===== src/rtl/fp16_pkg.sv =====
`default_nettype none
// ============================================================================
//  Module      : fp16_pkg
//  Description : Shared FP16 datapath definitions used by the pack and unpack
//                stages: IEEE-754 binary16 field widths, exponent bias,
//                canonical special encodings and the unpack FSM state type.
//  Revision    : 1.0  initial release
// ============================================================================
package fp16_pkg;

    // binary16 field widths; MANT_W includes the explicit hidden bit
    localparam int EXP_W  = 5;
    localparam int FRAC_W = 10;
    localparam int MANT_W = 11;

    // Exponent bias subtracted from the biased exponent field
    localparam int BIAS = 15;

    // Canonical special encodings
    localparam logic [15:0] FP16_QNAN = 16'hFE00;
    localparam logic [15:0] FP16_PINF = 16'h7C00;
    localparam logic [15:0] FP16_NINF = 16'hFC00;

    // Unpack FSM: IDLE accepts words, NORM shifts a subnormal one bit per cycle
    typedef enum logic [0:0] {
        IDLE = 1'b0,
        NORM = 1'b1
    } unpack_state_t;

endpackage : fp16_pkg
`default_nettype wire


===== src/rtl/fp16_lzc.sv =====
`default_nettype none
// ============================================================================
//  Module      : fp16_lzc
//  Description : 11-bit leading-zero counter. Returns the number of zero bits
//                above the most significant set bit; an all-zero input
//                returns 11.
//  Ports       : data_i  [10:0]  value to scan
//                count_o [3:0]   leading-zero count (0..11)
//  Revision    : 1.0  initial release
// ============================================================================
module fp16_lzc
    import fp16_pkg::*;
(
    input  logic [MANT_W-1:0] data_i,
    output logic [3:0]        count_o
);

    // Scan upward so the highest set bit is the last one to write the count
    always_comb begin
        count_o = 4'(MANT_W);
        for (int i = 0; i < MANT_W; i++) begin
            if (data_i[i]) begin
                count_o = 4'(MANT_W - 1 - i);
            end
        end
    end

endmodule : fp16_lzc
`default_nettype wire


===== src/rtl/fp16_unpack.sv =====
`default_nettype none
// ============================================================================
//  Module      : fp16_unpack
//  Description : FP16 decode stage. Splits a binary16 word into sign, signed
//                unbiased exponent and an 11-bit mantissa with explicit hidden
//                bit, and raises NaN / +Inf / -Inf / zero flags. Subnormals are
//                normalised so mant_out[10] is set for every finite non-zero
//                input.
//  Build option: FP16_UNPACK_FAST_NORM_EN
//                  defined   - single-cycle normalisation via fp16_lzc,
//                              in_ready follows enable, latency 1 for all.
//                  undefined - iterative one-bit-per-cycle NORM state.
//  Ports       : clk, rst_n (async active-low), enable (low = sync clear)
//                in_valid/in_data/in_ready   - input handshake
//                u_valid                     - one-cycle result strobe
//                sign_out/exp_out/mant_out   - decoded fields (held)
//                is_nan/is_pinf/is_ninf/is_zero - classification flags (held)
//  Revision    : 1.0  initial release
// ============================================================================
module fp16_unpack #(
    parameter int BIAS      = 15,
    parameter int EXP_OUT_W = 7
) (
    input  logic                 clk,
    input  logic                 rst_n,
    input  logic                 enable,
    input  logic                 in_valid,
    input  logic [15:0]          in_data,
    output logic                 in_ready,
    output logic                 u_valid,
    output logic                 sign_out,
    output logic [EXP_OUT_W-1:0] exp_out,
    output logic [10:0]          mant_out,
    output logic                 is_nan,
    output logic                 is_pinf,
    output logic                 is_ninf,
    output logic                 is_zero
);

    import fp16_pkg::*;

    localparam int EW = EXP_OUT_W;

    // ------------------------------------------------------------------
    // Input field decode
    // ------------------------------------------------------------------
    logic              w_sign;
    logic [EXP_W-1:0]  w_e;
    logic [FRAC_W-1:0] w_f;
    logic              w_e_max;
    logic              w_e_zero;
    logic              w_f_zero;
    logic              w_accept;
    logic [EW-1:0]     w_exp_normal;
    logic [EW-1:0]     w_exp_sub0;

    assign w_sign       = in_data[15];
    assign w_e          = in_data[14:10];
    assign w_f          = in_data[9:0];
    assign w_e_max      = &w_e;
    assign w_e_zero     = ~|w_e;
    assign w_f_zero     = ~|w_f;
    assign w_exp_normal = EW'(int'(w_e) - BIAS);
    // A subnormal has the same scale as the smallest normal, 1-BIAS
    assign w_exp_sub0   = EW'(1 - BIAS);

    // ------------------------------------------------------------------
    // State and output registers
    // ------------------------------------------------------------------
    unpack_state_t     state_q, state_d;
    logic              u_valid_q, u_valid_d;
    logic              sign_q, sign_d;
    logic [EW-1:0]     exp_q, exp_d;
    logic [MANT_W-1:0] mant_q, mant_d;
    logic              nan_q, nan_d;
    logic              pinf_q, pinf_d;
    logic              ninf_q, ninf_d;
    logic              zero_q, zero_d;

    // State is held at IDLE in the fast build, so this reduces to enable there
    assign in_ready = enable && rst_n && (state_q == IDLE);
    assign w_accept = in_valid && in_ready;

`ifdef FP16_UNPACK_FAST_NORM_EN
    // Single-cycle normalisation: shift out the leading zeros in one step
    logic [3:0]        w_lz;
    logic [MANT_W-1:0] w_mant_fast;
    logic [EW-1:0]     w_exp_fast;

    fp16_lzc u_lzc (
        .data_i  ({1'b0, w_f}),
        .count_o (w_lz)
    );

    assign w_mant_fast = {1'b0, w_f} << w_lz;
    assign w_exp_fast  = w_exp_sub0 - EW'(w_lz);
`else
    // Working registers for the iterative normaliser
    logic              sign_w_q, sign_w_d;
    logic [EW-1:0]     exp_w_q, exp_w_d;
    logic [MANT_W-1:0] mant_w_q, mant_w_d;
    logic [MANT_W-1:0] w_shift;
    logic [EW-1:0]     w_exp_dec;

    assign w_shift   = mant_w_q << 1;
    assign w_exp_dec = exp_w_q - EW'(1);
`endif

    // ------------------------------------------------------------------
    // Next-state / output logic
    // ------------------------------------------------------------------
    always_comb begin
        state_d   = state_q;
        u_valid_d = 1'b0;
        sign_d    = sign_q;
        exp_d     = exp_q;
        mant_d    = mant_q;
        nan_d     = nan_q;
        pinf_d    = pinf_q;
        ninf_d    = ninf_q;
        zero_d    = zero_q;
`ifndef FP16_UNPACK_FAST_NORM_EN
        sign_w_d  = sign_w_q;
        exp_w_d   = exp_w_q;
        mant_w_d  = mant_w_q;
`endif

        if (!enable) begin
            // Synchronous clear: same state as reset, in-flight word dropped
            state_d = IDLE;
            sign_d  = 1'b0;
            exp_d   = '0;
            mant_d  = '0;
            nan_d   = 1'b0;
            pinf_d  = 1'b0;
            ninf_d  = 1'b0;
            zero_d  = 1'b0;
`ifndef FP16_UNPACK_FAST_NORM_EN
            sign_w_d = 1'b0;
            exp_w_d  = '0;
            mant_w_d = '0;
`endif
        end else begin
            case (state_q)
                IDLE: begin
                    if (w_accept) begin
                        // Flags are exclusive: clear all, then set one
                        nan_d  = 1'b0;
                        pinf_d = 1'b0;
                        ninf_d = 1'b0;
                        zero_d = 1'b0;
                        if (w_e_max) begin
                            u_valid_d = 1'b1;
                            sign_d    = w_sign;
                            exp_d     = '0;
                            mant_d    = '0;
                            nan_d     = !w_f_zero;
                            pinf_d    = w_f_zero && !w_sign;
                            ninf_d    = w_f_zero && w_sign;
                        end else if (w_e_zero && w_f_zero) begin
                            u_valid_d = 1'b1;
                            sign_d    = w_sign;
                            exp_d     = '0;
                            mant_d    = '0;
                            zero_d    = 1'b1;
                        end else if (w_e_zero) begin
`ifdef FP16_UNPACK_FAST_NORM_EN
                            u_valid_d = 1'b1;
                            sign_d    = w_sign;
                            exp_d     = w_exp_fast;
                            mant_d    = w_mant_fast;
`else
                            sign_w_d  = w_sign;
                            exp_w_d   = w_exp_sub0;
                            mant_w_d  = {1'b0, w_f};
                            state_d   = NORM;
`endif
                        end else begin
                            u_valid_d = 1'b1;
                            sign_d    = w_sign;
                            exp_d     = w_exp_normal;
                            mant_d    = {1'b1, w_f};
                        end
                    end
                end
`ifndef FP16_UNPACK_FAST_NORM_EN
                NORM: begin
                    mant_w_d = w_shift;
                    exp_w_d  = w_exp_dec;
                    // Done when the shift brings the leading one into the hidden bit
                    if (w_shift[MANT_W-1]) begin
                        u_valid_d = 1'b1;
                        sign_d    = sign_w_q;
                        exp_d     = w_exp_dec;
                        mant_d    = w_shift;
                        state_d   = IDLE;
                    end
                end
`endif
                default: state_d = IDLE;
            endcase
        end
    end

    always_ff @(posedge clk or negedge rst_n) begin
        if (!rst_n) begin
            state_q   <= IDLE;
            u_valid_q <= 1'b0;
            sign_q    <= 1'b0;
            exp_q     <= '0;
            mant_q    <= '0;
            nan_q     <= 1'b0;
            pinf_q    <= 1'b0;
            ninf_q    <= 1'b0;
            zero_q    <= 1'b0;
`ifndef FP16_UNPACK_FAST_NORM_EN
            sign_w_q  <= 1'b0;
            exp_w_q   <= '0;
            mant_w_q  <= '0;
`endif
        end else begin
            state_q   <= state_d;
            u_valid_q <= u_valid_d;
            sign_q    <= sign_d;
            exp_q     <= exp_d;
            mant_q    <= mant_d;
            nan_q     <= nan_d;
            pinf_q    <= pinf_d;
            ninf_q    <= ninf_d;
            zero_q    <= zero_d;
`ifndef FP16_UNPACK_FAST_NORM_EN
            sign_w_q  <= sign_w_d;
            exp_w_q   <= exp_w_d;
            mant_w_q  <= mant_w_d;
`endif
        end
    end

    assign u_valid  = u_valid_q;
    assign sign_out = sign_q;
    assign exp_out  = exp_q;
    assign mant_out = mant_q;
    assign is_nan   = nan_q;
    assign is_pinf  = pinf_q;
    assign is_ninf  = ninf_q;
    assign is_zero  = zero_q;

endmodule : fp16_unpack
`default_nettype wire


===== config.mk =====
export PLATFORM = asap7
export DESIGN_NAME = fp16_unpack
export DESIGN_NICKNAME = d
export VERILOG_FILES = /design/src/rtl/fp16_pkg.sv /design/src/rtl/fp16_lzc.sv /design/src/rtl/fp16_unpack.sv
export SDC_FILE = /design/constraint.sdc
export NUM_CORES = 1
export LEC_CHECK = 0
export BUFFER_PORTS_ARGS = -buffer_cell BUFx4_ASAP7_75t_R
export CAP_MARGIN = 5
export CORE_ASPECT_RATIO = 0.5
export CORE_MARGIN = 1
export CORE_UTILIZATION = 25
export CORNER = TC
export DETAILED_ROUTE_END_ITERATION = 10
export GPL_TIMING_DRIVEN = 0
export PLACE_DENSITY_LB_ADDON = 0.05
export SYNTH_ARGS = -nofsm -noshare
export SYNTH_HDL_FRONTEND = slang
export SYNTH_SLANG_ARGS = --single-unit
export TNS_END_PERCENT = 1

===== constraint.sdc =====
# times in ps, capacitances in fF
create_clock -name clk -period 570 [get_ports clk]
set_input_delay 114 -clock clk [delete_from_list [all_inputs] [get_ports clk]]
set_output_delay 114 -clock clk [all_outputs]
set_load 2 [all_outputs]

== Yosys cells after proc, flatten, opt, wreduce, memory -nomap -nowiden ==
Index checks and enable logic that the tools add are counted.
Word-level totals
  memories: 0
  latch bits: 0
  bits in read-only memories: 0
  register bits after elaboration: 43
  logic and storage cells: 112
  output and inout bits: 25
  bits in writable memories: 0
  input bits: 20
Operators by class
  equal/unequal tests: 11
  magnitude comparators: 0
  add/subtract/negate cells: 2
  reduce and logical (&&, ||, !) cells: 16
  multiply operators: 0
  muxes and demuxes: 70
  shift operators: 0
  divide/modulo/power cells: 0
  bitwise logic cells: 1
Operator list (number)
  $mux 7: 11
  $mux 11: 6
  $mux 10: 5
  $mux 1: 41
  $pmux 7 s2: 2
  $pmux 11 s2: 1
  $pmux 10 s2: 1
  $ne 3x3->1 const B: 4
  $reduce_and 5->1: 2
  $reduce_or 10->1: 1
  $ne 2x2->1 const B: 4
  $sub 7x1->7 const B: 1
  $logic_and 1x1->1: 6
  $pmux 1 s2: 3
  $sub 5x4->6 const B: 1
  $ne 5x4->1 const B: 1
  $reduce_or 5->1: 1
  $reduce_and 4->1: 1
  $logic_not 1->1: 3
  $ne 3x2->1 const B: 1
  $reduce_and 3->1: 1
  $ne 2x1->1 const B: 1
  $reduce_and 2->1: 1
  $not 1->1: 1

== Logic depth before layout (Yosys ltp) ==
Gate-level depths: netlist of the first run.
  word-level depth: 8
  gate-level depth with buffers: 7

== Worst setup path after synthesis of the first run ==
Ideal clock, no wire load.
  path kind: input port to flip-flop
  start point: input port in_data[13]
  end point: register exp_q[4] (netlist: exp_out[4])
  path buffers: 2
  data required time: 545.7 ps
  slack: 240.0 ps
  stages: 7
  data arrival time: 305.8 ps
  path through: OR5x1 BUFx3 NOR2x1 AOI21x1 BUFx6f OA211x2 AOI21x1
On the way
  cells in the longest elaborated chain, start to end: 8
Ends and longest elaborated chain
  from (decl): line fp16_unpack.sv:28  | input logic [15:0] in_data,
  branches (longest 8 deep; another with $sub 5x4->6)
  to (signal assigned): line fp16_unpack.sv:225  | exp_q <= exp_d;
  to (decl): line fp16_unpack.sv:73  | logic [EW-1:0] exp_q, exp_d;
Several ways; the timed one is not identified. The select of a mux whose other input is x is not followed.
A chain may end at the register's enable or synchronous reset.

== Worst setup path after layout of the first run ==
  start point: register state_q
  end point: output port in_ready
On the way
  cells in the longest elaborated chain, start to end: 2
Ends and longest elaborated chain
  from (decl): line fp16_unpack.sv:70  | unpack_state_t state_q, state_d;
  from (signal assigned): line fp16_unpack.sv:222  | state_q <= state_d;
  $not 1->1
  $logic_and 1x1->1: line fp16_unpack.sv:81  | assign in_ready = enable && rst_n && (state_q == IDLE);
  to (decl): line fp16_unpack.sv:29  | output logic in_ready,
No other way between the ends.

==> run summary, run 1 <==
status = finished clean
setup_tns = 0 ps
Internal Pwr Total = 0.000118 W
Syn Area/Cell = 0.140 um2
Fin. Hold Viols = 0
Crit path largest cell delay = 58 ps
crit path time final = 365 ps
top cells by area, synth = DFFASRHQNx1 46%, AO21x1 8.1%, INVx1 4.8%
startpoint types = flip-flop
Max-cap violations = 0
vias in the first global route = 2649
share of layout cells above drive strength 1 = 30.7%
Post-Syn Instances = 255
Sequential Power Share = 40.9%
delay-heaviest family, CP = buffers and inverters
Max IR drop VDD = 0.671 mV
worst clock skew = 3.30 ps
DIE AREA = 198 um2
clock slew at reported path FFs = 27 ps
CP endpoint kind = output port
clock group share of total power = 32.1%
Max Freq = 2.74 GHz
post-synthesis register bit count = 43
Syn. warnings = 1
Resized cells post-CTS = 0
Total Nets Final = 368
fillers = 714
final wirelength = 922 um
top-count cell post-synth = DFFASRHQNx1
top cells by count, synth = 43 x DFFASRHQNx1, 39 x INVx1, 33 x AO21x1
All-Layer GR Usage = 5.83%
Switching Share = 33.0%
period utilization = 64.0%
RR Endpoint = exp_out[5]
Distinct cells, synth = 33
Crit path arrival time = 251 ps
reg2reg setup slack = 265 ps
RePlAce Congestion = 0.567
TritonRoute pass-1 iters = 3
global route overflow = 0
clk sink count = 43
worst r2r path cells = 7
crit path to = in_ready
Cell Pwr Density = 3950 nW/um2
H-tree depth = 2
CTS tree = built
Seq/Total Area, Yosys = 45.5%
kind of critical path = flip-flop to output port
worst hold path type = flip-flop to flip-flop
Max Slew Vio Count = 0
CP Launch Point = state_q
design area = 44.8 um2
Rel. slew slack = 63.1%
Worst-Skew Late Latency = 57 ps
post-synthesis async set-or-reset flop share = 100%
largest net degree at the start of global routing = 46
Storage cell area = 16.3 um2
Vias = 2747
Layout area overhead = 25.1%
M3 WL post-DR = 413 um
starting density of the core = 25.4%
Post-CTS Setup Bufs = 0
Die Wd = 18.9 um
Post-Syn Area = 35.8 um2
critical path's slowest cell = DFFASRHQNx1
Comb power frac = 27.0%
Multi-input gate area = 16.3 um2
# hold bufs at CTS = 0
Yosys top cell by area = DFFASRHQNx1
critical path depth in cells = 4
Top FF cell, synth = DFFASRHQNx1
Switch Pwr = 0.0000584 W
DP HPWL = 667 um
wl on M2 = 426 um
Core Region = 141 um2
IO Count = 45
first-pass GRT wire length = 1410 um
M4 wire length = 50 um
number of remaining DRC errors = 0
Reg-to-Reg Start = state_q
DR vias/cell = 6.68
RSZ-0062 raised after global routing = false
# diodes = 0
placed instance area = 43.9 um2
Avg WL per Cell = 2.24 um
Final setup viols = 0
worst slew pin tran = 118 ps
Worst Path Buf+Inv = 3
leakage = 31.7 nW
post-synth top area share = 45.5%
Iteration-0 DRC Markers = 30
Crit path required time = 456 ps
IO Port Bufs = 44
crit-path cells = BUFx3, BUFx2, AND3x1, BUFx4
Post-DRT Antenna Nets = 0
critical-path maximum fanout = 10
CTS Root Cell = BUFx4
Die Ht = 10.5 um
CTS Buffer Depth = 2
Num CTS Buffers = 5
Row Count = 31
state kept, by name (all words and copies together) (netlist names):
register,count
is_pinf,1
is_nan,1
exp_w_q,7
mant_w_q,10
is_ninf,1
exp_out,7
mant_out,11
u_valid,1
sign_out,1
state_q,1
is_zero,1
sign_w_q,1
cell type report:
| class | count | share of cell area [%] |
|---|---|---|
| Sequential cell | 43 | 36.4 |
| Inverter | 39 | 3.81 |
| Tap cell | 62 | 4.04 |
| Multi-Input combinational cell | 157 | 36.4 |
| Timing Repair Buffer | 44 | 10.0 |
| Clock buffer | 8 | 1.92 |
| Tie cell | 43 | 4.20 |
| Buffer | 15 | 3.26 |
worst min-delay path by stage:
| stage | from | to | depth (start not counted) | slack, ps |
|---|---|---|---|---|
| floorplan | mant_w_q[5] | mant_w_q[5] | 1 | 56 |
| global placement | mant_w_q[5] | mant_w_q[5] | 1 | 58 |
| detailed placement | mant_w_q[5] | mant_w_q[5] | 1 | 58 |
| CTS | mant_w_q[5] | mant_w_q[5] | 1 | 57 |
| global route | mant_w_q[5] | mant_w_q[5] | 1 | 58 |
| finish | mant_w_q[5] | mant_w_q[5] | 1 | 57 |
power by group through the flow:
stage	Combinational (W)	Clock [W]	Sequential, W
2_1_floorplan	0.0000305	0	0.0000738
3_3_place_gp	0.0000480	0	0.0000742
3_5_place_dp	0.0000480	0	0.0000743
4_1_cts	0.0000482	0.0000583	0.0000724
5_1_grt	0.0000504	0.0000611	0.0000728
6_report	0.0000477	0.0000568	0.0000723
placed cells by master (no fill, tap or decap), types with 4 or more instances in the layout:
cell type    instances
BUFx4               49
DFFASRHQNx1         43
TIEHIx1             43
INVx1               39
AO21x1              33
AND3x1              18
NOR2x1              15
OR2x2               11
BUFx2               10
AND4x1              10
NAND2x1              8
OAI21x1              7
OA211x2              6
AOI21x1              6
AO32x1               5
OA21x2               5
AND2x2               4
BUFx6f               4
XOR2x2               4
per-stage QoR:
stage                     instances  total power (W)  utilization (%)  hold WS [ps]  setup WS [ps]
after global placement          403         0.000122             31.2          57.9            141
after global routing            411         0.000184             31.8          58.3            194
after detailed placement        403         0.000122             31.2          58.0            139
final                           411         0.000177             31.8          57.2            205
after CTS                       411         0.000179             31.8          57.0            202
after floorplan                 297         0.000104                -          55.7            240
per-layer routing:
metal	part of all wire, %	global-route usage (%)
M2	46	14.3
M7	0	0
M5	3.5	1.69
M6	0	0
M4	5.4	1.51
M3	45	10.9
cells by family (layout without fill, tap and decap cells):
| logic type | count (synthesis) | after routing | synth area share (%) |
|---|---|---|---|
| XOR/XNOR | 7 | 7 | 3.14 |
| buffers and inverters | 54 | 106 | 8.84 |
| AND/OR/NAND/NOR | 78 | 78 | 21.0 |
| flip-flops | 43 | 43 | 45.5 |
| other | 1 | 43 | 0.122 |
| AO/OA/AOI/OAI | 72 | 72 | 21.3 |
(Power assumes the default switching activity.)
==> run 2: changes to the inputs <==
ABC_AREA = 1   (was default)
clock period = 337 ps   (was 570 ps; I/O delays follow)
==> run 2 against run 1 <==
Combinational power up 94%; critical path depth up 2; clock skew up 0.95 ps; total power up 73%; final cell count up 12%; hold slack worse by 41 ps; via count up 2.8%; first-iteration DRC count up 70%; global-route usage down 0.24 points; area after synthesis up 11%; synthesized cell count up 18%; non-clock buffer count down 4.
==> run summary, run 2 <==
RR Endpoint = mant_w_q[8]
# hold bufs at CTS = 0 (unchanged)
DIE AREA = 216 um2 (+9.1%)
worst clock skew = 4.24 ps (+0.947 ps)
All-Layer GR Usage = 5.59% (-0.24 points)
CTS Root Cell = BUFx4
fillers = 774 (+8.4%)
Multi-input gate area = 19.2 um2 (+18%)
Compound-Gate Fraction of Synth Area = 24.5% (+3.2 points)
setup_tns = 0 ps (unchanged)
top cells by count, synth = 60 x INVx1, 51 x NAND2x1, 43 x DFFASRHQNx1
post-synth top area share = 41.1% (-4.4 points)
clk sink count = 43 (unchanged)
RePlAce Congestion = 0.547 (-3.5%)
max FFs per register = 11 (unchanged)
critical path's slowest cell = DFFASRHQNx1
Cell Pwr Density = 6290 nW/um2 (+59%)
CTS Buffer Depth = 2 (unchanged)
clock group share of total power = 30.0% (-2.1 points)
Reg-to-Reg Start = state_q
Crit path largest cell delay = 61 ps (+3 ps)
critical-path maximum fanout = 10 (unchanged)
largest net degree at the start of global routing = 46 (unchanged)
Post-CTS Setup Bufs = 0 (unchanged)
# diodes = 0 (unchanged)
reg2reg setup slack = 34 ps (-231 ps)
Worst path most repeated cell = OAI21x1
share of layout cells above drive strength 1 = 23.5% (-7.1 points)
Post-Syn Area = 39.6 um2 (+11%)
Max IR drop VDD = 1.28 mV (+90%)
Iteration-0 DRC Markers = 51 (+70%)
Crit path arrival time = 344 ps (+93 ps)
post-synthesis async set-or-reset flop share = 100% (unchanged)
RSZ-0062 raised after global routing = false
Row Count = 32 (+3.2%)
commonest non-fill, non-tap cell in the layout = INVx1
IO Count = 45 (unchanged)
worst slew pin tran = 136 ps (+17.7 ps)
leakage = 33.7 nW (+6.3%)
Max-cap violations = 0 (unchanged)
Comb power frac = 30.3% (+3.3 points)
CP endpoint kind = flip-flop
Yosys top cell by area = DFFASRHQNx1
first-pass GRT wire length = 1470 um (+4.4%)
Hold Slack = 16.0 ps (-41.1 ps)
post-synthesis xor/xnor area fraction = 0.809% (-2.3 points)
H-tree depth = 2 (unchanged)
status = finished clean
Rel. slew slack = 57.6% (-5.5 points)
top-count cell post-synth = INVx1
CTS tree = built
largest family of logic cells by synthesized area = compound AO/OA/AOI/OAI gates
Total Nets Final = 414 (+13%)
Seq/Total Area, Yosys = 41.1% (-4.4 points)
clock slew at reported path FFs = 29 ps (+2 ps)
DR vias/cell = 6.15 (-8.0%)
startpoint types = flip-flop
IO Port Bufs = 43 (-2.3%)
Switching Share = 39.4% (+6.4 points)
DP HPWL = 755 um (+13%)
Resized cells post-CTS = 0 (unchanged)
starting density of the core = 25.8% (+0.44 points)
Post-Syn Instances = 302 (+18%)
Post-DRT Antenna Nets = 0 (unchanged)
post-synthesis register bit count = 43 (unchanged)
Storage cell area = 16.3 um2 (unchanged)
kind of critical path = flip-flop to flip-flop
worst hold path type = primary input to asynchronous set/reset pin
Layout area overhead = 22.4%
worst r2r path cells = 6 (-1)
Die Wd = 19.8 um (+4.7%)
Core Region = 153 um2 (+8.8%)
Simple-Gate Fraction of Synth Area = 23.1% (+2.1 points)
Syn. warnings = 1 (unchanged)
Worst Path Buf+Inv = 3 (unchanged)
total power = 0.000305 W (+73%)
final wirelength = 961 um (+4.2%)
Post-Route Utilization = 31.6% (-0.14 points)
top cells by area, synth = DFFASRHQNx1 41%, NAND2x1 11%, OAI21x1 11%
Internal Pwr Total = 0.000185 W (+56%)
global route overflow = 0 (unchanged)
Fin. Hold Viols = 0 (unchanged)
Avg WL per Cell = 2.09 um (-6.7%)
period utilization = 89.9%
Max Freq = 3.30 GHz
crit path time final = 303 ps
Final setup viols = 0 (unchanged)
adder-cell share of the synthesized area = 0% (unchanged)
Num CTS Buffers = 5 (unchanged)
vias in the first global route = 2671 (+0.83%)
Sequential Power Share = 39.8% (-1.1 points)
setup slack at placement = -33.8 ps (-173 ps)
Final WS setup = 34.0 ps (-171 ps)
Switch Pwr = 0.000120 W (+110%)
Max Slew Vio Count = 0 (unchanged)
crit-path cells = BUFx4f, NAND2x1, INVx1, OAI21x1, BUFx3, OAI21x1
Distinct cells, synth = 26 (-21%)
Top FF cell, synth = DFFASRHQNx1
Crit path required time = 378 ps (-78 ps)
Syn Area/Cell = 0.131 um2 (-6.5%)
delay-heaviest family, CP = buffers and inverters
number of remaining DRC errors = 0 (unchanged)
Vias = 2823 (+2.8%)
TritonRoute pass-1 iters = 2 (-1)
most frequent cells in the layout = 60 x INVx1, 51 x NAND2x1, 48 x BUFx4
Die Ht = 10.9 um (+4.2%)
Worst-Skew Late Latency = 60 ps (+3 ps)
==> run 2: layer usage <==
layer  GRT usage (%)  wire, um  vias up
M4              1.81        54       37
M5              1.46        34        0
M1                 -         -     1078
M6                 0         0        0
M7                 0         0        -
M2              14.9       482     1599
M3              9.34       390      109
==> run 2: power groups by stage <==
stage,Clock (W),Sequential [W],Combinational [W]
after floorplan,0,0.000124,0.0000632
after global placement,0,0.000125,0.0000933
after detailed placement,0,0.000125,0.0000936
after CTS,0.0000951,0.000122,0.0000940
after global routing,0.0000985,0.000122,0.0000986
final,0.0000915,0.000121,0.0000925
==> run 2: kinds of logic (layout without fill, tap and decap cells) <==
group	after synthesis	in the layout
simple gates	98	98
buf+inv	74	125
flops	43	43
other cells	1	43
compound gates	84	84
xor+xnor	2	2
==> run 2: worst register-to-register path: stages, from the launching register on <==
cell and delay, ps:
DFFASRHQNx1 61, BUFx4f 26, NAND2x1 22, INVx1 51
OAI21x1 55, BUFx3 50, OAI21x1 19
==> run 2: how the worst max path moves through the flow <==
stage | start | endpoint | cells past startpoint
after floorplan | enable | mant_w_q[9] | 9
after global placement | rst_n | mant_w_q[9] | 9
after detailed placement | rst_n | mant_w_q[1] | 9
after CTS | state_q | mant_w_q[8] | 6
after global routing | state_q | mant_w_q[6] | 6
final | state_q | mant_w_q[8] | 6
==> run 2: cell type report <==
cell class | count | area share (%)
multi-input cells | 184 | 39.6
flip-flops and latches | 43 | 33.6
repair buffers | 43 | 9.04
inverters | 62 | 5.71
tie cells | 43 | 3.88
well taps | 64 | 3.85
plain buffers | 12 | 2.70
clock buffers | 5 | 1.05
clock inverters | 3 | 0.601
==> run 2: per-stage QoR <==
| stage | cells | area, um2 |
|---|---|---|
| after floorplan | 344 | 41.5 |
| after global placement | 451 | 47.7 |
| after detailed placement | 451 | 47.7 |
| after CTS | 459 | 48.5 |
| after global routing | 459 | 48.5 |
| final | 459 | 48.5 |
